This design was run with a modified .lib file in place of the original IHP SG13G2 PDK's. Gate delays, capacitances and power were changed (see the excerpt below), so these are not the results of the original IHP SG13G2. The PDK's .lef, .gds and wire RC files are unchanged.

[config.mk]
export PLATFORM = ihp-sg13g2
export DESIGN_NAME = demux_tdm_ser_flat
export DESIGN_NICKNAME = d
export VERILOG_FILES = /design/src/rtl/demux_tdm_ser_if.sv /design/src/rtl/demux_tdm_ser.sv /design/src/flat_wrapper.sv
export SDC_FILE = /design/constraint.sdc
export NUM_CORES = 1
export LEC_CHECK = 0
export BUFFER_PORTS_ARGS = -buffer_cell sg13g2_buf_2
export CAP_MARGIN = 25
export CORE_ASPECT_RATIO = 0.6
export CORE_UTILIZATION = 51
export DETAILED_ROUTE_END_ITERATION = 8
export GPL_TIMING_DRIVEN = 1
export HOLD_SLACK_MARGIN = 0.1
export LIB_FILES = /design/modified/sg13g2_stdcell_typ_1p20V_25C.lib
export PLACE_DENSITY = 0.75
export SLEW_MARGIN = 10
export SYNTH_ARGS = -nofsm -noshare
export SYNTH_HDL_FRONTEND = slang
export SYNTH_SLANG_ARGS = --single-unit
[constraint.sdc]
create_clock -name clk -period 1.9 [get_ports clk]
set_clock_uncertainty 0.15 [all_clocks]
set_input_delay 0.19 -clock clk [delete_from_list [all_inputs] [get_ports clk]]
set_output_delay 0.19 -clock clk [all_outputs]
set_load 0.05 [all_outputs]
[src/rtl/demux_tdm_ser_if.sv]
// Serial link bundle for the 4-channel TDM receive demux.
// master drives start_ul/en_ul/inf_ul; slave returns channel words and status.
interface demux_tdm_ser_if #(
  parameter int W = 4
);
  logic           start_ul;
  logic           en_ul;
  logic           inf_ul;
  logic [4*W-1:0] inf_izl;
  logic [1:0]     adr_izl;
  logic           busy;
  logic           frame_rdy;
  logic           par_err;

  modport master (
    output start_ul, en_ul, inf_ul,
    input  inf_izl, adr_izl, busy, frame_rdy, par_err
  );

  modport slave (
    input  start_ul, en_ul, inf_ul,
    output inf_izl, adr_izl, busy, frame_rdy, par_err
  );
endinterface

[src/rtl/demux_tdm_ser.sv]
// 4-channel TDM serial receive demux: frames bits after a start strobe and
// steers each bit to channel adr_izl, LSB first, committing to inf_izl.
// Ports: clk, rst (sync, active-high), bus (demux_tdm_ser_if.slave):
//   start_ul/en_ul/inf_ul in; inf_izl, adr_izl, busy, frame_rdy, par_err out.
// Option: define PARITY_EN for a trailing even-parity bit and PAR state.
module demux_tdm_ser #(
  parameter int W = 4
) (
  input logic             clk,
  input logic             rst,
  demux_tdm_ser_if.slave  bus
);
  localparam int N  = 4 * W;
  localparam int CW = (W > 1) ? $clog2(W) : 1;
  localparam int IW = $clog2(N);

  typedef enum logic [1:0] {
    IDLE = 2'd0,
    RECV = 2'd1,
    PAR  = 2'd2
  } state_t;

  state_t         state_q;
  logic [N-1:0]   shadow_q;
  logic [N-1:0]   shadow_d;
  logic [N-1:0]   inf_q;
  logic [CW-1:0]  bit_q;
  logic [1:0]     adr_q;
  logic           busy_q;
  logic           rdy_q;
  logic [IW-1:0]  idx;
  logic           last_bit;

  assign idx = IW'(adr_q) * IW'(W) + IW'(bit_q);
  assign last_bit = (adr_q == 2'd3) && (bit_q == CW'(W - 1));

  always_comb begin
    shadow_d      = shadow_q;
    shadow_d[idx] = bus.inf_ul;
  end

`ifdef PARITY_EN
  logic perr_q;
  logic par_ok;

  // Even parity: data XOR parity bit must be zero.
  assign par_ok = ~(^shadow_q ^ bus.inf_ul);
  assign bus.par_err = perr_q;
`else
  assign bus.par_err = 1'b0;
`endif

  always_ff @(posedge clk) begin
    if (rst) begin
      state_q  <= IDLE;
      shadow_q <= '0;
      inf_q    <= '0;
      bit_q    <= '0;
      adr_q    <= '0;
      busy_q   <= 1'b0;
      rdy_q    <= 1'b0;
`ifdef PARITY_EN
      perr_q   <= 1'b0;
`endif
    end else begin
      rdy_q  <= 1'b0;
`ifdef PARITY_EN
      perr_q <= 1'b0;
`endif
      unique case (state_q)
        IDLE: begin
          if (bus.start_ul) begin
            state_q  <= RECV;
            busy_q   <= 1'b1;
            bit_q    <= '0;
            adr_q    <= '0;
            shadow_q <= '0;
          end
        end
        RECV: begin
          if (bus.start_ul) begin
            // Abort: restart the frame, keep inf_izl.
            bit_q    <= '0;
            adr_q    <= '0;
            shadow_q <= '0;
          end else if (bus.en_ul) begin
            shadow_q <= shadow_d;
            if (last_bit) begin
              bit_q <= '0;
`ifdef PARITY_EN
              state_q <= PAR;
`else
              state_q <= IDLE;
              inf_q   <= shadow_d;
              rdy_q   <= 1'b1;
              busy_q  <= 1'b0;
              adr_q   <= '0;
`endif
            end else if (bit_q == CW'(W - 1)) begin
              bit_q <= '0;
              adr_q <= adr_q + 2'd1;
            end else begin
              bit_q <= bit_q + CW'(1);
            end
          end
        end
`ifdef PARITY_EN
        PAR: begin
          if (bus.start_ul) begin
            state_q  <= RECV;
            bit_q    <= '0;
            adr_q    <= '0;
            shadow_q <= '0;
          end else if (bus.en_ul) begin
            state_q <= IDLE;
            busy_q  <= 1'b0;
            adr_q   <= '0;
            if (par_ok) begin
              inf_q <= shadow_q;
              rdy_q <= 1'b1;
            end else begin
              perr_q <= 1'b1;
            end
          end
        end
`endif
        default: begin
          state_q <= IDLE;
          busy_q  <= 1'b0;
          adr_q   <= '0;
          bit_q   <= '0;
        end
      endcase
    end
  end

  assign bus.inf_izl   = inf_q;
  assign bus.adr_izl   = adr_q;
  assign bus.busy      = busy_q;
  assign bus.frame_rdy = rdy_q;
endmodule

[src/flat_wrapper.sv]
// flat-port wrapper written by rule: the top's interface ports become plain ports
module demux_tdm_ser_flat 
#(
  parameter int W = 4
)
  (clk, rst, bus_start_ul, bus_en_ul, bus_inf_ul, bus_inf_izl, bus_adr_izl, bus_busy, bus_frame_rdy, bus_par_err);
  demux_tdm_ser_if #(.W(W)) bus_i ();
  input logic clk;
  input logic rst;
  input wire logic [$bits(bus_i.start_ul)-1:0] bus_start_ul;
  input wire logic [$bits(bus_i.en_ul)-1:0] bus_en_ul;
  input wire logic [$bits(bus_i.inf_ul)-1:0] bus_inf_ul;
  output wire logic [$bits(bus_i.inf_izl)-1:0] bus_inf_izl;
  output wire logic [$bits(bus_i.adr_izl)-1:0] bus_adr_izl;
  output wire logic [$bits(bus_i.busy)-1:0] bus_busy;
  output wire logic [$bits(bus_i.frame_rdy)-1:0] bus_frame_rdy;
  output wire logic [$bits(bus_i.par_err)-1:0] bus_par_err;
  assign bus_i.start_ul = bus_start_ul;
  assign bus_i.en_ul = bus_en_ul;
  assign bus_i.inf_ul = bus_inf_ul;
  assign bus_inf_izl = bus_i.inf_izl;
  assign bus_adr_izl = bus_i.adr_izl;
  assign bus_busy = bus_i.busy;
  assign bus_frame_rdy = bus_i.frame_rdy;
  assign bus_par_err = bus_i.par_err;
  demux_tdm_ser #(.W(W)) u_core (.clk(clk), .rst(rst), .bus(bus_i));
endmodule
[ihp-sg13g2_excerpts/config.mk]
# From ihp-sg13g2/config.mk (excerpt)
# A value set with ?= is a default, which the design's own settings replace.
export DONT_USE_CELLS += \
sg13g2_lgcp_1 \
sg13g2_sighold \
sg13g2_slgcp_1 \
sg13g2_dfrbp_2
export CORE_MARGIN ?= 17.5
export PLACE_DENSITY ?= 0.65
export MIN_ROUTING_LAYER    ?= Metal2
export MAX_ROUTING_LAYER    ?= Metal5
[ihp-sg13g2_excerpts/tech.lef]
# From ihp-sg13g2/lef/sg13g2_tech.lef (excerpt)
LAYER Metal2
  TYPE ROUTING ;
  DIRECTION VERTICAL ;
  PITCH 0.48 ;
  WIDTH 0.20 ;
END Metal2
LAYER Metal3
  TYPE ROUTING ;
  DIRECTION HORIZONTAL ;
  PITCH 0.42 ;
  WIDTH 0.20 ;
END Metal3
LAYER Metal4
  TYPE ROUTING ;
  DIRECTION VERTICAL ;
  PITCH 0.48 ;
  WIDTH 0.20 ;
END Metal4
LAYER Metal5
  TYPE ROUTING ;
  DIRECTION HORIZONTAL ;
  PITCH 0.42 ;
  WIDTH 0.20 ;
END Metal5
# From ihp-sg13g2/lef/sg13g2_stdcell.lef (excerpt)
SITE CoreSite
  CLASS CORE ;
  SIZE 0.48 BY 3.78 ;
END CoreSite
[ihp-sg13g2_excerpts/setRC.tcl]
# From ihp-sg13g2/setRC.tcl (excerpt)
# Resistance in kohm and capacitance in pF, per um of wire. Final timing uses extracted values instead.
set_layer_rc -layer Metal2 -resistance 2.53519E-03 -capacitance 1.69121E-04
set_layer_rc -layer Metal3 -resistance 1.54329E-03 -capacitance 1.82832E-04
set_layer_rc -layer Metal4 -resistance 6.31424E-04 -capacitance 1.66454E-04
set_layer_rc -layer Metal5 -resistance 6.84051E-04 -capacitance 8.57431E-05
set_wire_rc -signal -resistance 2.07259E-03 -capacitance 1.73072E-04
set_wire_rc -clock -resistance 2.48603E-03 -capacitance 1.44812E-04
[ihp-sg13g2_excerpts/modified/cells.lib]
/* modified .lib (not the original values) */
/* Excerpt of the modified library that the flow read. It holds, for a selection of cell families,
   the type with the most total area after synthesis of run 1. Some cells of the worst setup path
   after synthesis of run 1 are included. Some of that path's arcs have their delay table, with only
   the index points near the path's slews and loads. Where several tables fit an arc's edges, the
   slowest sets its delay; tables that set no delay on this path are left out. The other tables are
   samples, cut to their first index points. Everything else is left out. */
/* /design/modified/sg13g2_stdcell_typ_1p20V_25C.lib (modified) */
library (sg13g2_stdcell_typ_1p20V_25C) {
  delay_model : table_lookup;
  capacitive_load_unit (1,pf);
  leakage_power_unit : "1pW";
  time_unit : "1ns";
  voltage_unit : "1V";
  nom_voltage : 1.2;
  power_lut_template (POWER_7x7ds1) {
    variable_1 : input_transition_time;
    variable_2 : total_output_net_capacitance;
  }
  lu_table_template (TIMING_DELAY_7x7ds1) {
    variable_1 : input_net_transition;
    variable_2 : total_output_net_capacitance;
  }
  power_lut_template (passive_POWER_7x1ds1) {
    variable_1 : input_transition_time;
  }
  cell (sg13g2_a21oi_1) {
    area : 9.072;
    cell_leakage_power : 131.649;
    pin (Y) {
      direction : "output";
      function : "!((A1*A2)+B1)";
      max_capacitance : 0.3;
      timing () {
        related_pin : "A1";
        timing_sense : negative_unate;
        timing_type : combinational;
        cell_rise (TIMING_DELAY_7x7ds1) {
          index_1 ("0.0186, 0.0966");
          index_2 ("0.001, 0.0234, 0.039");
          values ( \
            "0.0408119, 0.155472, 0.2338", \
            "0.0632036, 0.183711, 0.262409" \
          );
        }
      }
    }
    pin (A1) {
      direction : "input";
      capacitance : 0.00259197;
      rise_capacitance : 0.00256789;
      fall_capacitance : 0.00261605;
    }
    pin (A2) {
      direction : "input";
      capacitance : 0.00262256;
      rise_capacitance : 0.00266241;
      fall_capacitance : 0.00258272;
    }
    pin (B1) {
      direction : "input";
      capacitance : 0.00247533;
      rise_capacitance : 0.00253597;
      fall_capacitance : 0.0024147;
    }
  }
  cell (sg13g2_and2_1) {
    area : 9.072;
    cell_leakage_power : 141.738;
    pin (X) {
      direction : "output";
      function : "(A*B)";
      max_capacitance : 0.3;
      timing () {
        related_pin : "A";
        timing_sense : positive_unate;
        timing_type : combinational;
        cell_rise (TIMING_DELAY_7x7ds1) {
          index_1 ("0.0186, 0.0966");
          index_2 ("0.001, 0.0234, 0.039");
          values ( \
            "0.0855238, 0.174256, 0.230633", \
            "0.127048, 0.217036, 0.273315" \
          );
        }
      }
    }
    pin (A) {
      direction : "input";
      capacitance : 0.00205947;
      rise_capacitance : 0.00206094;
      fall_capacitance : 0.002058;
    }
    pin (B) {
      direction : "input";
      capacitance : 0.00205426;
      rise_capacitance : 0.0020975;
      fall_capacitance : 0.00201102;
    }
  }
  cell (sg13g2_buf_1) {
    area : 7.2576;
    cell_leakage_power : 114.73;
    pin (X) {
      direction : "output";
      function : "A";
      max_capacitance : 0.3;
    }
    pin (A) {
      direction : "input";
      capacitance : 0.00205968;
      rise_capacitance : 0.00208638;
      fall_capacitance : 0.00203299;
    }
  }
  cell (sg13g2_buf_8) {
    area : 23.5872;
    pin (X) {
      direction : "output";
      function : "A";
      max_capacitance : 2.4;
      timing () {
        related_pin : "A";
        timing_sense : positive_unate;
        timing_type : combinational;
        cell_rise (TIMING_DELAY_7x7ds1) {
          index_1 ("0.174, 0.3294, 0.6408, 1.263");
          index_2 ("0.001, 0.1872, 0.312");
          values ( \
            "0.166769, 0.273901, 0.335411", \
            "0.21692, 0.330345, 0.391357", \
            "0.286066, 0.412965, 0.472986", \
            "0.380008, 0.531763, 0.591009" \
          );
        }
      }
    }
    pin (A) {
      direction : "input";
      capacitance : 0.00779486;
      rise_capacitance : 0.00792505;
      fall_capacitance : 0.00766468;
    }
  }
  cell (sg13g2_dfrbpq_1) {
    area : 48.9888;
    cell_leakage_power : 786.195;
    pin (Q) {
      direction : "output";
      function : "IQ";
      max_capacitance : 0.3;
      timing () {
        related_pin : "CLK";
        timing_sense : non_unate;
        timing_type : rising_edge;
        cell_rise (TIMING_DELAY_7x7ds1) {
          index_1 ("0.0186, 0.0966");
          index_2 ("0.039, 0.0648");
          values ( \
            "0.354928, 0.451234", \
            "0.4062, 0.502026" \
          );
        }
      }
    }
    pin (CLK) {
      direction : "input";
      capacitance : 0.00312974;
      rise_capacitance : 0.00335537;
      fall_capacitance : 0.0028665;
      internal_power () {
        rise_power (passive_POWER_7x1ds1) {
          index_1 ("0.0186, 0.0966");
          values ( \
            "0.00916884, 0.00884821" \
          );
        }
      }
    }
    pin (D) {
      direction : "input";
      capacitance : 0.00160417;
      rise_capacitance : 0.00159277;
      fall_capacitance : 0.00161558;
    }
    pin (RESET_B) {
      direction : "input";
      capacitance : 0.00574793;
      rise_capacitance : 0.00575915;
      fall_capacitance : 0.00573857;
    }
    ff (IQ,IQN) {
      clear : "RESET_B'";
      clocked_on : "CLK";
      next_state : "D";
    }
  }
  cell (sg13g2_inv_1) {
    area : 5.4432;
    cell_leakage_power : 92.6147;
    pin (Y) {
      direction : "output";
      function : "!(A)";
      max_capacitance : 0.3;
      timing () {
        related_pin : "A";
        timing_sense : negative_unate;
        timing_type : combinational;
        cell_rise (TIMING_DELAY_7x7ds1) {
          index_1 ("0.0186, 0.0966, 0.174");
          index_2 ("0.001, 0.0234");
          values ( \
            "0.0232381, 0.0959335", \
            "0.0450117, 0.143938", \
            "0.055889, 0.181964" \
          );
        }
      }
    }
    pin (A) {
      direction : "input";
      capacitance : 0.00229396;
      rise_capacitance : 0.00233536;
      fall_capacitance : 0.00225257;
    }
  }
  cell (sg13g2_mux2_1) {
    area : 18.144;
    cell_leakage_power : 344.875;
    pin (X) {
      direction : "output";
      function : "(!S*A0)+(S*A1)";
      max_capacitance : 0.3;
      timing () {
        related_pin : "S";
        timing_sense : negative_unate;
        timing_type : combinational;
        when : "(A0 * !A1)";
        cell_fall (TIMING_DELAY_7x7ds1) {
          index_1 ("0.0186, 0.0966");
          index_2 ("0.001, 0.0234, 0.039");
          values ( \
            "0.217613, 0.321354, 0.378073", \
            "0.270027, 0.373655, 0.430566" \
          );
        }
      }
      internal_power () {
        related_pin : "S";
        rise_power (POWER_7x7ds1) {
          index_1 ("0.0186, 0.0966, 0.174");
          index_2 ("0.001, 0.0234, 0.039");
          values ( \
            "0.0058999, 0.00614729, 0.00616517", \
            "0.00584053, 0.00607537, 0.00611333", \
            "0.00582025, 0.00600907, 0.00604911" \
          );
        }
      }
    }
    pin (A0) {
      direction : "input";
      capacitance : 0.00342008;
      rise_capacitance : 0.0034723;
      fall_capacitance : 0.00336784;
    }
    pin (A1) {
      direction : "input";
      capacitance : 0.00354807;
      rise_capacitance : 0.00360009;
      fall_capacitance : 0.00349605;
    }
    pin (S) {
      direction : "input";
      capacitance : 0.00621188;
      rise_capacitance : 0.00626881;
      fall_capacitance : 0.00615496;
    }
  }
  cell (sg13g2_nand3_1) {
    area : 9.072;
    cell_leakage_power : 108.981;
    pin (Y) {
      direction : "output";
      function : "!(A*B*C)";
      max_capacitance : 0.3;
    }
    pin (A) {
      direction : "input";
      capacitance : 0.00273578;
      rise_capacitance : 0.00276995;
      fall_capacitance : 0.00270161;
    }
    pin (B) {
      direction : "input";
      capacitance : 0.00285902;
      rise_capacitance : 0.00295916;
      fall_capacitance : 0.00275887;
    }
    pin (C) {
      direction : "input";
      capacitance : 0.00283021;
      rise_capacitance : 0.00294524;
      fall_capacitance : 0.00271519;
    }
  }
  cell (sg13g2_nand4_1) {
    area : 10.8864;
    pin (Y) {
      direction : "output";
      function : "!(A*B*C*D)";
      max_capacitance : 0.3;
      timing () {
        related_pin : "C";
        timing_sense : negative_unate;
        timing_type : combinational;
        cell_fall (TIMING_DELAY_7x7ds1) {
          index_1 ("0.174, 0.3294, 0.6408, 1.263");
          index_2 ("0.001, 0.0234");
          values ( \
            "0.19151, 0.488545", \
            "0.23281, 0.561586", \
            "0.288357, 0.686104", \
            "0.360917, 0.880994" \
          );
        }
      }
    }
    pin (A) {
      direction : "input";
      capacitance : 0.00272748;
      rise_capacitance : 0.00275735;
      fall_capacitance : 0.0026976;
    }
    pin (B) {
      direction : "input";
      capacitance : 0.00285982;
      rise_capacitance : 0.00295163;
      fall_capacitance : 0.00276801;
    }
    pin (C) {
      direction : "input";
      capacitance : 0.00287762;
      rise_capacitance : 0.0029815;
      fall_capacitance : 0.00277373;
    }
    pin (D) {
      direction : "input";
      capacitance : 0.00284937;
      rise_capacitance : 0.00296521;
      fall_capacitance : 0.00273355;
    }
  }
  cell (sg13g2_nor2b_1) {
    area : 9.072;
    cell_leakage_power : 226.649;
    pin (Y) {
      direction : "output";
      function : "!(A+!B_N)";
      max_capacitance : 0.3;
      internal_power () {
        related_pin : "B_N";
        rise_power (POWER_7x7ds1) {
          index_1 ("0.0186, 0.0966");
          index_2 ("0.001, 0.0234, 0.039");
          values ( \
            "0.00292511, 0.00303724, 0.00302924", \
            "0.00285832, 0.00300185, 0.00306465" \
          );
        }
      }
    }
    pin (A) {
      direction : "input";
      capacitance : 0.00295271;
      rise_capacitance : 0.00302735;
      fall_capacitance : 0.00287808;
    }
    pin (B_N) {
      direction : "input";
      capacitance : 0.00228859;
      rise_capacitance : 0.00231909;
      fall_capacitance : 0.0022581;
    }
  }
  cell (sg13g2_nor3_2) {
    area : 16.3296;
    pin (Y) {
      direction : "output";
      function : "!(A+B+C)";
      max_capacitance : 0.6;
      timing () {
        related_pin : "B";
        timing_sense : negative_unate;
        timing_type : combinational;
        cell_rise (TIMING_DELAY_7x7ds1) {
          index_1 ("0.0186, 0.0966");
          index_2 ("0.001, 0.0468");
          values ( \
            "0.0912235, 0.379847", \
            "0.125833, 0.420868" \
          );
        }
      }
    }
    pin (A) {
      direction : "input";
      capacitance : 0.00581729;
      rise_capacitance : 0.00575085;
      fall_capacitance : 0.00588372;
    }
    pin (B) {
      direction : "input";
      capacitance : 0.00580932;
      rise_capacitance : 0.00580765;
      fall_capacitance : 0.00581097;
    }
    pin (C) {
      direction : "input";
      capacitance : 0.00562757;
      rise_capacitance : 0.00580058;
      fall_capacitance : 0.00545455;
    }
  }
  cell (sg13g2_o21ai_1) {
    area : 9.072;
    cell_leakage_power : 178.562;
    pin (Y) {
      direction : "output";
      function : "!((A1+A2)*B1)";
      max_capacitance : 0.3;
      timing () {
        related_pin : "A1";
        timing_sense : negative_unate;
        timing_type : combinational;
        cell_rise (TIMING_DELAY_7x7ds1) {
          index_1 ("0.0186, 0.0966, 0.174");
          index_2 ("0.001, 0.0234");
          values ( \
            "0.0895676, 0.29966", \
            "0.127767, 0.343083", \
            "0.152605, 0.380245" \
          );
        }
      }
    }
    pin (A1) {
      direction : "input";
      capacitance : 0.00384357;
      rise_capacitance : 0.00394917;
      fall_capacitance : 0.00373797;
    }
    pin (A2) {
      direction : "input";
      capacitance : 0.00380828;
      rise_capacitance : 0.0040214;
      fall_capacitance : 0.00359517;
    }
    pin (B1) {
      direction : "input";
      capacitance : 0.00365898;
      rise_capacitance : 0.00376157;
      fall_capacitance : 0.00355639;
    }
  }
  cell (sg13g2_or2_1) {
    area : 9.072;
    cell_leakage_power : 236.684;
    pin (X) {
      direction : "output";
      function : "(A+B)";
      max_capacitance : 0.3;
      timing () {
        related_pin : "A";
        timing_sense : positive_unate;
        timing_type : combinational;
        cell_rise (TIMING_DELAY_7x7ds1) {
          index_1 ("0.0186, 0.0966");
          index_2 ("0.001, 0.0234, 0.039");
          values ( \
            "0.0580577, 0.126011, 0.170747", \
            "0.0963363, 0.164829, 0.209619" \
          );
        }
      }
    }
    pin (A) {
      direction : "input";
      capacitance : 0.00234531;
      rise_capacitance : 0.00233634;
      fall_capacitance : 0.00235428;
    }
    pin (B) {
      direction : "input";
      capacitance : 0.00218226;
      rise_capacitance : 0.00223151;
      fall_capacitance : 0.00213301;
    }
  }
  cell (sg13g2_tiehi) {
    area : 7.2576;
    cell_leakage_power : 65.034;
    pin (L_HI) {
      direction : "output";
      function : "1";
    }
  }
  cell (sg13g2_xnor2_1) {
    area : 14.5152;
    cell_leakage_power : 208.401;
    pin (Y) {
      direction : "output";
      function : "!(A^B)";
      max_capacitance : 0.3;
      timing () {
        related_pin : "A";
        timing_sense : non_unate;
        timing_type : combinational;
        cell_rise (TIMING_DELAY_7x7ds1) {
          index_1 ("0.0186, 0.0966, 0.174");
          index_2 ("0.001, 0.0234");
          values ( \
            "0.0663632, 0.227426", \
            "0.0999641, 0.266671", \
            "0.120838, 0.300568" \
          );
        }
      }
    }
    pin (A) {
      direction : "input";
      capacitance : 0.00573423;
      rise_capacitance : 0.00576808;
      fall_capacitance : 0.00570037;
    }
    pin (B) {
      direction : "input";
      capacitance : 0.00519008;
      rise_capacitance : 0.0052118;
      fall_capacitance : 0.00516835;
    }
  }
}
The following results are with the modified .lib, not the original.
Cells and area after synthesis of run 1, for the excerpt's cell types
Instances and area: dfrbpq_1 (number 37, total area 1812.6 µm²); mux2_1 (number 23, total area 417.3 µm²); nor2b_1 (number 31, total area 281.2 µm²); and2_1 (number 18, total area 163.3 µm²); nand3_1 (number 15, total area 136.1 µm²); buf_1 (number 8, total area 58.1 µm²); a21oi_1 (number 6, total area 54.4 µm²); buf_8 (number 2, total area 47.2 µm²); o21ai_1 (number 4, total area 36.3 µm²); xnor2_1 (number 2, total area 29.0 µm²); nand4_1 (number 2, total area 21.8 µm²); nor3_2 (number 1, total area 16.3 µm²); inv_1 (number 2, total area 10.9 µm²); or2_1 (number 1, total area 9.1 µm²); tiehi (number 1, total area 7.3 µm²); types not in the excerpt (12) (number 28, total area 341.1 µm²); total (number 181, total area 3441.9 µm²).

Worst setup path after synthesis of run 1, arc by arc
OpenSTA, ideal clock, no wires.

Path kind: reg2reg. Clock arrival at the launching flip-flop: 0.0000 ns.

Arcs: dfrbpq_1 (timing arc CLK->Q, edges rise->rise, input transition 0.0000 ns, fanout 6, load 0.0638 pF, arc delay 0.4355 ns); nand4_1 (timing arc C->Y, edges rise->fall, input transition 0.3552 ns, fanout 1, load 0.0032 pF, arc delay 0.2707 ns); buf_4 (timing arc A->X, edges fall->fall, input transition 0.1658 ns, fanout 5, load 0.0198 pF, arc delay 0.1911 ns); nor3_2 (timing arc B->Y, edges fall->rise, input transition 0.0503 ns, fanout 7, load 0.0455 pF, arc delay 0.3881 ns); buf_8 (timing arc A->X, edges rise->rise, input transition 0.4480 ns, fanout 10, load 0.0604 pF, arc delay 0.2810 ns); mux2_1 (timing arc S->X, edges rise->fall, input transition 0.0834 ns, fanout 1, load 0.0016 pF, arc delay 0.2640 ns).

Arrival: 1.8304 ns. Data required time: 1.5773 ns. Path slack: -0.2530 ns.

The following results are with the modified .lib, not the original.
==> results by group, run 1 <==
Synth
  • Synthesized netlist cell count: 181
  • Most common cell in the netlist: sg13g2_dfrbpq_1
  • Number of warnings reported in the yosys synthesis log: 1
  • Proportion of synthesized chip area in sequential cells: 52.7%
  • Count of state elements after synthesis: 37
  • Cell area after synthesis: 3440 um2
  • Share of the synthesized area in the top cell type: 52.7%
  • Top FF cell, synth: sg13g2_dfrbpq_1
  • Main area contributors after synthesis: sg13g2_dfrbpq_1, sg13g2_mux2_1, sg13g2_nor2b_1, sg13g2_and2_1, sg13g2_nand3_1
  • Per-instance average area after synthesis: 19.0 um2
  • Cell type with the highest aggregate area in the netlist: sg13g2_dfrbpq_1
  • List of most frequent post-synthesis cells: sg13g2_dfrbpq_1, sg13g2_nor2b_1, sg13g2_mux2_1
  • Distinct cell type count after synthesis: 27

Floorplan
  • Starting Density: 53.9%
  • Vert. Die Dim: 98.6 um
  • Total die area: 13900 um2
  • Total number of tap cells: 0
  • Horizontal die dimension: 141 um
  • Boundary pin count: 26
  • Core ar.: 6390 um2
  • Placement row count: 16

Worst hold path
  • Endpoint of the worst hold-timing path: u_core.bus.adr_izl[0]
  • Critical hold path startpoint: bus_en_ul
  • Path type of the worst min-delay path: in -> reg
  • Hold depth: 4

Timing
  • Post-layout min period: 1790 ps
  • Final Max Tran Viols: 0
  • Worst Tran Pin Value: 287 ps
  • Fmax: 0.558 GHz
  • Final WS setup: 109 ps
  • Slew Limit Headroom: 88.6%
  • Endpoints failing setup: 0
  • Setup_tns: 0 ps
  • Crit share post-route: 94.3%
  • Count of final hold-check violations: 0
  • Max-fanout violation count: 0

Placed design
  • DP Wirelength: 3990 um
  • Port bufs: 24
  • Worst Setup Slack post-DPL: 201 ps
  • Routability cong.: 0.472

Routing
  • Post-DR vias/cell: 5.00
  • Wire length on Metal4: 13 um
  • DRC Markers: 0
  • Detailed Route Iter0 Violations: 59
  • Final ANT Viol Nets: 0
  • Wire length on Metal3: 2630 um
  • Sum of routed wire segments on Metal2: 2510 um
  • Drt wl/cell: 19.4 um
  • Detailed Route WL: 5150 um
  • Number of search-and-repair iterations in the first detailed-routing pass: 4
  • Number of vias after detailed routing: 1326

Status
  • Status: complete, no violations

Pwr
  • Maximum vdd drop: 3.81 mV
  • Reported net switching power: 221 uW
  • Relative contribution of sequential cells to total power: 69.2%
  • Switching power as a share of total power: 17.6%
  • Fraction of power consumed by the clock network: 27.1%
  • Power density over the cells: 298 nW/um2
  • Internal Pwr Total: 1040 uW
  • Leakage power of the design: 0.188 uW
  • Relative contribution of combinational cells to total power: 3.7%

Finish
  • FILL cells: 318
  • Final layout net count: 266
  • Post-synthesis to final-layout area growth: 22.7%
  • Fraction of final layout cells with drive strength greater than 1: 20.0%
  • Antenna Cells: 0

Worst setup path
  • Cells traversed along the worst timing path: nand4_1 -> buf_2 -> o21ai_1 -> a21oi_1 -> dlygate4sd3_1
  • Worst reg2reg path depth: 5
  • Max Fanout on Critical Path: 6
  • Worst EP required: 1930 ps
  • Capture instance of the worst register-to-register path: u_core.state_q[0]
  • Crit-path max cell delay: 530 ps
  • Crit start category: flip-flop
  • Crit path from: u_core.state_q[0]
  • Master of the slowest instance on the critical path: sg13g2_dlygate4sd3_1
  • Data arrival time of the critical path: 1820 ps
  • CP Capture Type: flip-flop
  • Setup Crit Path Kind: reg -> reg
  • Flop-to-flop setup slack: 110 ps
  • Critical R2R Launch: u_core.state_q[0]

Clock network
  • Clock Tree Buf Depth: 2
  • CTS Root Buffer Type: sg13g2_buf_4
  • Later-pin clock latency in the skew report: 330 ps
  • Number of CTS-inserted buffers: 9
  • CTS tree: done
  • H-tree lvl count: 3
  • Number of sinks driven by the clock tree: 37
  • Clock slew at the register clock pins of the worst setup and hold paths: 60 ps

Global route
  • Initial antenna violation count: 0
  • Wire length of the first global-routing pass: 8730 um
  • Total routing usage reported by global routing: 5.78%
  • Vias in the first global route: 1472
  • Maximum number of pins on one net before global-route repair: 9
  • Grt total ovfl: 0

Flow run
  • Max-capacitance violation count: 0
[layer usage]
layer | share of wire, % | up-vias | GRT usage, %
Metal1 | - | 754 | -
Metal5 | 0 | - | 0
Metal3 | 51 | 6 | 11.0
Metal4 | 0.25 | 0 | 0
Metal2 | 49 | 566 | 12.2
[worst max-delay path by stage]
stage	end	slack [ps]	depth (start not counted)
6_report	u_core.state_q[0]	110	5
3_3_place_gp	u_core.bus.inf_izl[9]	230	6
5_1_grt	u_core.state_q[0]	-8	5
4_1_cts	u_core.state_q[0]	100	5
3_5_place_dp	u_core.bus.inf_izl[13]	200	6
2_1_floorplan	u_core.bus.inf_izl[10]	-80	5
[critical path: cells and delay by family, from the launching register on]
family	cells	cell delay [ps]
AOI/OAI and AO/OA	2	200
DFF	1	300
and+or+nand+nor	1	240
buffers and inverters	2	750
[area by class of cell]
type	count	area [um2]	share of cell area (%)
sequential	37	1820	43.0
multi-input combinational	125	1430	33.9
timing repair buffer	48	492	11.6
tie	38	276	6.53
clock buffer	15	196	4.64
inverter	2	10.9	0.258
[layout by cell type (no fill, tap or decap), types with 2 or more instances in the layout]
| cell | synthesis | routed |
|---|---|---|
| sg13g2_nand2b_1 | 5 | 5 |
| sg13g2_tiehi | 1 | 37 |
| sg13g2_dlygate4sd3_1 | 0 | 5 |
| sg13g2_xnor2_1 | 2 | 2 |
| sg13g2_dfrbpq_1 | 37 | 35 |
| sg13g2_a21oi_1 | 6 | 6 |
| sg13g2_nand4_1 | 2 | 2 |
| sg13g2_mux2_1 | 23 | 23 |
| sg13g2_buf_1 | 8 | 16 |
| sg13g2_and2_1 | 18 | 18 |
| sg13g2_buf_8 | 2 | 3 |
| sg13g2_nor2b_1 | 31 | 31 |
| sg13g2_mux2_2 | 6 | 6 |
| sg13g2_nor2_1 | 6 | 6 |
| sg13g2_inv_1 | 2 | 2 |
| sg13g2_buf_2 | 1 | 27 |
| sg13g2_buf_4 | 3 | 12 |
| sg13g2_o21ai_1 | 4 | 4 |
| sg13g2_nand3_1 | 15 | 15 |
| sg13g2_dfrbpq_2 | 0 | 2 |
[timing repair]
action                                 CTS  global route
gates resized for setup                  0             1
setup endpoints to repair                0             1
endpoints found under the hold margin    7             0
hold buffers                             5             0
setup buffers                            0             1
[through the flow]
step | hold slack, ps | instances | power (uW) | area [um2] | utilization, %
finish | 155 | 265 | 1260 | 4220 | 66.1
CTS | 135 | 264 | 1270 | 4210 | 66.0
global route | 149 | 265 | 1310 | 4220 | 66.1
global placement | 232 | 244 | 927 | 3940 | 61.6
detailed placement | 233 | 244 | 928 | 3940 | 61.6
floorplan | 153 | 217 | 918 | 3710 | -
[registers in the layout (all words and copies together) (netlist names)]
signal / cells
u_core.bus.inf_izl: 16
u_core.bus.adr_izl: 2
u_core.bus.frame_rdy: 1
u_core.shadow_q: 15
u_core.state_q: 1
u_core.bit_q: 2
[power groups by stage]
stage	registers (uW)	logic [uW]	clock network [uW]
after detailed placement	887	40.8	0
after global routing	870	52.5	387
after global placement	887	40.2	0
after floorplan	889	28.4	0
final	871	46.1	341
after CTS	871	45.1	353
[cell families after synthesis]
logic type                synth area share (%)
other                                    0.422
AOI/OAI and AO/OA                         2.64
buffers and inverters                     5.32
and+or+nand+nor                           22.1
DFF                                       52.7
muxes                                     15.6
xor gates and xnor gates                  1.27
(Power assumes the default switching activity.)
==> run 2, diff against run 1 <==
Settings changed: BUFFER_PORTS_ARGS -buffer_cell sg13g2_buf_2 to -buffer_cell sg13g2_buf_4, CELL_PAD_IN_SITES_DETAIL_PLACEMENT from default to 1, CELL_PAD_IN_SITES_GLOBAL_PLACEMENT from default to 1, CORE_UTILIZATION 51 to 42, PLACE_DENSITY 0.75 to 0.76.
The following results are with the modified .lib, not the original.
==> run 2 against run 1 <==
  * Design area is 2.7% higher
  * Critical endpoint is now u_core.bus.inf_izl[3]
  * Largest power group unchanged
  * Clock power is 3% higher
  * Non-clock buffer count stayed put
  * Count of clock-buffer cells in the layout stayed put
  * Wire length is 17% higher
==> results by group, run 2 (synthesized netlist as in run 1, its figures left out) <==
Status
  • Status: complete, no violations (unchanged)

Floorplan
  • Vert. Die Dim: 105 um (was 98.6 um)
  • Total number of tap cells: 0 (unchanged)
  • Starting Density: 43.5% (was 53.9%)
  • Total die area: 16000 um2 (was 13900 um2)
  • Boundary pin count: 26 (unchanged)
  • Placement row count: 18 (was 16)
  • Horizontal die dimension: 152 um (was 141 um)
  • Core ar.: 7900 um2 (was 6390 um2)

Timing
  • Slew Limit Headroom: 87.9% (was 88.6%)
  • Endpoints failing setup: 0 (unchanged)
  • Final Max Tran Viols: 0 (unchanged)
  • Post-layout min period: 1830 ps (was 1790 ps)
  • Worst hold margin: 137 ps (was 155 ps)
  • Worst Tran Pin Value: 302 ps (was 287 ps)
  • Fmax: 0.547 GHz (was 0.558 GHz)
  • Crit share post-route: 96.2% (was 94.3%)
  • Count of final hold-check violations: 0 (unchanged)
  • Max-fanout violation count: 0 (unchanged)

Routing
  • Detailed Route WL: 6010 um (was 5150 um)
  • Number of search-and-repair iterations in the first detailed-routing pass: 4 (unchanged)
  • Final ANT Viol Nets: 0 (unchanged)
  • Number of vias after detailed routing: 1354 (was 1326)
  • DRC Markers: 0 (unchanged)
  • Wire length on Metal3: 2910 um (was 2630 um)
  • Detailed Route Iter0 Violations: 65 (was 59)
  • Sum of routed wire segments on Metal2: 3070 um (was 2510 um)
  • Post-DR vias/cell: 5.11 (was 5.00)
  • Drt wl/cell: 22.7 um (was 19.4 um)
  • Wire length on Metal4: 28 um (was 13 um)

Clock network
  • Later-pin clock latency in the skew report: 340 ps (was 330 ps)
  • H-tree lvl count: 3 (unchanged)
  • CTS Root Buffer Type: sg13g2_buf_4 (unchanged)
  • Clock slew at the register clock pins of the worst setup and hold paths: 70 ps (was 60 ps)
  • CTS tree: done (unchanged)
  • Clock Tree Buf Depth: 2 (unchanged)
  • Number of CTS-inserted buffers: 9 (unchanged)
  • Number of sinks driven by the clock tree: 37 (unchanged)

Placed design
  • Port bufs: 24 (unchanged)
  • DP Wirelength: 4630 um (was 3990 um)
  • Routability cong.: 0.471 (was 0.472)
  • Cell area after placement: 4030 um2 (was 3940 um2)

Worst setup path
  • Flop-to-flop setup slack: 110 ps (about the same)
  • Crit start category: input pin (was flip-flop)
  • Worst reg2reg path depth: 5 (unchanged)
  • Crit-path max cell delay: 490 ps (was 530 ps)
  • Master of the slowest instance on the critical path: sg13g2_dlygate4sd3_1 (unchanged)
  • Worst setup path endpoint: u_core.bus.inf_izl[3] (was u_core.state_q[0])
  • Data arrival time of the critical path: 1860 ps (was 1820 ps)
  • Crit path from: rst (was u_core.state_q[0])
  • Setup Crit Path Kind: in -> reg (was reg -> reg)
  • Critical R2R Launch: u_core.state_q[0] (unchanged)
  • Cells traversed along the worst timing path: dlygate4sd3_1 -> buf_4 -> buf_1 -> buf_1 -> nand2b_1 -> a21oi_1 -> mux2_2 (was nand4_1 -> buf_2 -> o21ai_1 -> a21oi_1 -> dlygate4sd3_1)
  • Worst EP required: 1930 ps (about the same)
  • Max Fanout on Critical Path: 8 (was 6)
  • Most prevalent standard cell on the critical path: sg13g2_buf_1
  • CP Capture Type: flip-flop (unchanged)
  • Capture instance of the worst register-to-register path: u_core.state_q[0] (unchanged)

Global route
  • Initial antenna violation count: 0 (unchanged)
  • Grt total ovfl: 0 (unchanged)
  • Maximum number of pins on one net before global-route repair: 9 (unchanged)
  • Total routing usage reported by global routing: 5.79% (was 5.78%)
  • Vias in the first global route: 1512 (was 1472)
  • Wire length of the first global-routing pass: 9880 um (was 8730 um)

Finish
  • Final layout net count: 266 (unchanged)
  • Post-synthesis to final-layout area growth: 26.0% (was 22.7%)
  • Fraction of final layout cells with drive strength greater than 1: 19.6% (was 20.0%)
  • Fin util: 54.9% (was 66.1%)
  • Most common cell after layout, fill and taps aside: sg13g2_tiehi (unchanged)
  • Antenna Cells: 0 (unchanged)
  • Number of flip-flops in the largest register: 16 (unchanged)
  • Final design area excluding fillers: 4340 um2 (was 4220 um2)
  • Commonest cells after routing, fill and taps aside: sg13g2_tiehi, sg13g2_buf_4, sg13g2_dfrbpq_1 (was sg13g2_tiehi, sg13g2_dfrbpq_1, sg13g2_nor2b_1)

Pwr
  • Power density over the cells: 293 nW/um2 (was 298 nW/um2)
  • Maximum vdd drop: 2.60 mV (was 3.81 mV)
  • Total power draw: 1270 uW (was 1260 uW)
  • Leakage power of the design: 0.260 uW (was 0.188 uW)

Worst hold path
  • Path type of the worst min-delay path: in -> reg (unchanged)

Flow run
  • Max-capacitance violation count: 0 (unchanged)
-- run 2: final cells by class --
| cell class | count | area (um2) |
|---|---|---|
| Clock buffer | 15 | 196 |
| Fill cell | 524 | 3570 |
| Timing Repair Buffer | 48 | 606 |
| Multi-Input combinational cell | 125 | 1430 |
| Sequential cell | 37 | 1820 |
| Inverter | 2 | 10.9 |
| Tie cell | 38 | 276 |
-- run 2: worst min-delay path by stage --
stage                              from             endpoint  slack [ps]  cells past startpoint
global placement    u_core.shadow_q[11]  u_core.shadow_q[11]         240                      2
global route                  bus_en_ul  u_core.shadow_q[11]         110                      4
finish                        bus_en_ul  u_core.shadow_q[11]         140                      4
detailed placement  u_core.shadow_q[11]  u_core.shadow_q[11]         250                      2
floorplan                  bus_start_ul    u_core.state_q[0]         150                      2
CTS                           bus_en_ul  u_core.shadow_q[11]         130                      4
-- run 2: critical path: cells and delay by family --
kind	cells	cell delay, ps
AND/OR/NAND/NOR	1	200
AO/OA/AOI/OAI	1	50
multiplexers	1	240
buffers and inverters	4	1170
-- run 2: stage by stage --
stage	setup TNS (ps)	worst slack (ps)	instances
after detailed placement	0	159	242
after global placement	0	178	242
after global routing	-12.2	-12.2	265
after floorplan	-729	-81.0	217
after CTS	0	48.6	262
final	0	72.3	265
-- run 2: report_power, final --
group / switching (uW) / internal (uW)
combinational: 36.2 / 12.8
clock: 196 / 155
sequential: 1.09 / 870
-- run 2: per-layer routing --
| layer | share of wire [%] | vias to the layer above | global-route usage (%) |
|---|---|---|---|
| Metal1 | - | 755 | - |
| Metal2 | 51 | 593 | 13.4 |
| Metal3 | 48 | 6 | 10.2 |
| Metal4 | 0.47 | 0 | 0 |
| Metal5 | 0 | - | 0 |
-- run 2: what timing repair did --
item,in CTS,in global routing
setup buffers,0,3
resized for setup,0,2
hold buffers,5,0
setup endpoints to repair,0,5
endpoints found under the hold margin,5,0
==> run 3, diff against run 2 <==
Settings changed: CORE_MARGIN from default to 24.
The following results are with the modified .lib, not the original.
==> run 3 against run 2 <==
  * Count of clock-buffer cells in the layout increased by 1
  * Maximum frequency decreased by 1.3%
  * Non-clock buffer count down 4
  * Critical path type is now reg -> reg
  * Critical endpoint is now u_core.bus.inf_izl[5]
  * Largest power group unchanged
==> results by group, run 3 (synthesized netlist as in run 1, its figures left out) <==
Routing
  • Final ANT Viol Nets: 0 (unchanged)
  • Post-DR vias/cell: 5.31 (was 5.11)
  • Number of search-and-repair iterations in the first detailed-routing pass: 6 (was 4)
  • Number of vias after detailed routing: 1391 (was 1354)
  • Detailed Route Iter0 Violations: 91 (was 65)
  • Drt wl/cell: 24.1 um (was 22.7 um)
  • DRC Markers: 0 (unchanged)
  • Detailed Route WL: 6300 um (was 6010 um)

Clock network
  • Number of CTS-inserted buffers: 9 (unchanged)
  • Clock slew at the register clock pins of the worst setup and hold paths: 70 ps (about the same)
  • CTS tree: done (unchanged)
  • CTS Root Buffer Type: sg13g2_buf_4 (unchanged)
  • H-tree lvl count: 3 (unchanged)
  • Clock Tree Buf Depth: 2 (unchanged)
  • Number of sinks driven by the clock tree: 37 (unchanged)
  • Later-pin clock latency in the skew report: 350 ps (was 340 ps)

Placed design
  • DP Wirelength: 5090 um (was 4630 um)
  • Worst Setup Slack post-DPL: 34.3 ps (was 159 ps)
  • Routability cong.: 0.456 (was 0.471)
  • Port bufs: 24 (unchanged)

Status
  • Status: complete, no violations (unchanged)

Worst setup path
  • Data arrival time of the critical path: 1890 ps (was 1860 ps)
  • Flop-to-flop setup slack: 50 ps (was 110 ps)
  • Crit-path max cell delay: 350 ps (was 490 ps)
  • CP Capture Type: flip-flop (unchanged)
  • Master of the slowest instance on the critical path: sg13g2_dfrbpq_1 (was sg13g2_dlygate4sd3_1)
  • Setup Crit Path Kind: reg -> reg (was in -> reg)
  • Max Fanout on Critical Path: 7 (was 8)
  • Capture instance of the worst register-to-register path: u_core.bus.inf_izl[5] (was u_core.state_q[0])
  • Worst EP required: 1930 ps (about the same)
  • Worst reg2reg path depth: 4 (was 5)
  • Crit start category: flip-flop (was input pin)
  • Cells traversed along the worst timing path: nand4_1 -> nor3_2 -> buf_2 -> mux2_2 (was dlygate4sd3_1 -> buf_4 -> buf_1 -> buf_1 -> nand2b_1 -> a21oi_1 -> mux2_2)
  • Critical R2R Launch: u_core.bit_q[1] (was u_core.state_q[0])

Pwr
  • Maximum vdd drop: 2.78 mV (was 2.60 mV)
  • Leakage power of the design: 0.233 uW (was 0.260 uW)
  • Power density over the cells: 297 nW/um2 (was 293 nW/um2)

Global route
  • Wire length of the first global-routing pass: 10000 um (was 9880 um)
  • Maximum number of pins on one net before global-route repair: 9 (unchanged)
  • Grt total ovfl: 0 (unchanged)
  • Vias in the first global route: 1549 (was 1512)
  • Initial antenna violation count: 0 (unchanged)
  • Total routing usage reported by global routing: 4.78% (was 5.79%)

Worst hold path
  • Hold depth: 3 (was 4)
  • Path type of the worst min-delay path: in -> reg (unchanged)
  • Critical hold path startpoint: rst (was bus_en_ul)
  • Endpoint of the worst hold-timing path: u_core.bus.inf_izl[1] (was u_core.shadow_q[11])

Timing
  • Slew Limit Headroom: 88.0% (was 87.9%)
  • Crit share post-route: 97.4% (was 96.2%)
  • Final WS setup: 48.5 ps (was 72.3 ps)
  • Endpoints failing setup: 0 (unchanged)
  • Post-layout min period: 1850 ps (was 1830 ps)
  • Setup repair after global routing missed its margin: true
  • Final Max Tran Viols: 0 (unchanged)
  • Fmax: 0.540 GHz (was 0.547 GHz)
  • Setup_tns: 0 ps (unchanged)
  • Max-fanout violation count: 0 (unchanged)
  • Count of final hold-check violations: 0 (unchanged)
  • Worst Tran Pin Value: 302 ps (about the same)

Flow run
  • Max-capacitance violation count: 0 (unchanged)

Floorplan
  • Horizontal die dimension: 165 um (was 152 um)
  • Core ar.: 7500 um2 (was 7900 um2)
  • Starting Density: 45.9% (was 43.5%)
  • Vert. Die Dim: 118 um (was 105 um)
  • Boundary pin count: 26 (unchanged)
  • Total die area: 19500 um2 (was 16000 um2)
  • Total number of tap cells: 0 (unchanged)
  • Placement row count: 17 (was 18)

Finish
  • Post-synthesis to final-layout area growth: 24.9% (was 26.0%)
  • Commonest cells after routing, fill and taps aside: sg13g2_buf_4, sg13g2_tiehi, sg13g2_dfrbpq_1 (was sg13g2_tiehi, sg13g2_buf_4, sg13g2_dfrbpq_1)
  • Final layout net count: 262 (was 266)
  • Number of flip-flops in the largest register: 16 (unchanged)
  • Antenna Cells: 0 (unchanged)
  • FILL cells: 487 (was 524)
  • Fraction of final layout cells with drive strength greater than 1: 19.5% (was 19.6%)
==> run 3: cell count changes in the layout (fill, tap and decap cells not counted), sizes merged <==
cell and delta:
buf -1, dlygate4sd3 -2
==> run 3: cell type report <==
type | count | area (um2) | area share (%)
Timing Repair Buffer | 44 | 562 | 13.1
Clock buffer | 16 | 203 | 4.73
Inverter | 2 | 10.9 | 0.253
Sequential cell | 37 | 1820 | 42.2
Multi-Input combinational cell | 125 | 1430 | 33.3
Tie cell | 38 | 276 | 6.41
==> run 3: power breakdown <==
part	internal, uW	total [uW]	switching, uW
logic	12.6	47.7	35.1
clock network	159	357	198
registers	870	872	2.12
==> run 3: worst max-delay path: cells and delay by family (launching register included) <==
kind,cells,cell delay (ps)
simple gates,2,580
buf+inv,1,270
mux,1,330
flops,1,350
==> run 3: how the worst max path moves through the flow <==
stage,depth (start not counted),end,slack [ps],start
final,4,u_core.bus.inf_izl[5],50,u_core.bit_q[1]
after global routing,4,u_core.bus.inf_izl[3],-90,u_core.bit_q[1]
after CTS,4,u_core.bus.inf_izl[5],10,u_core.bit_q[1]
after detailed placement,4,u_core.bus.inf_izl[0],30,u_core.bit_q[1]
after global placement,4,u_core.bus.inf_izl[0],130,u_core.bit_q[1]
after floorplan,5,u_core.bus.inf_izl[10],-80,u_core.state_q[0]
==> run 3: what timing repair did <==
item / in CTS / in global routing
endpoints found under the hold margin: 6 / 0
hold buffers: 3 / 0
setup buffers: 0 / 1
setup endpoints to repair: 1 / 15
pin swaps: 0 / 1
resized for setup: 1 / 0
==> run 3: routing by layer <==
metal | routed length (um) | vias to the layer above | GRT usage [%]
Metal1 | - | 747 | -
Metal2 | 3490 | 636 | 12.2
Metal3 | 2790 | 8 | 7.45
Metal4 | 20 | 0 | 0
Metal5 | 0 | - | 0
==> run 3: through the flow <==
step | instance area [um2] | utilization (%) | total power, uW | hold WS (ps) | instances
2_1_floorplan | 3710 | - | 918 | 153 | 217
3_3_place_gp | 4040 | 53.8 | 930 | 231 | 242
3_5_place_dp | 4040 | 53.8 | 931 | 256 | 242
4_1_cts | 4290 | 57.3 | 1280 | 125 | 261
5_1_grt | 4300 | 57.4 | 1330 | 115 | 262
6_report | 4300 | 57.4 | 1280 | 133 | 262
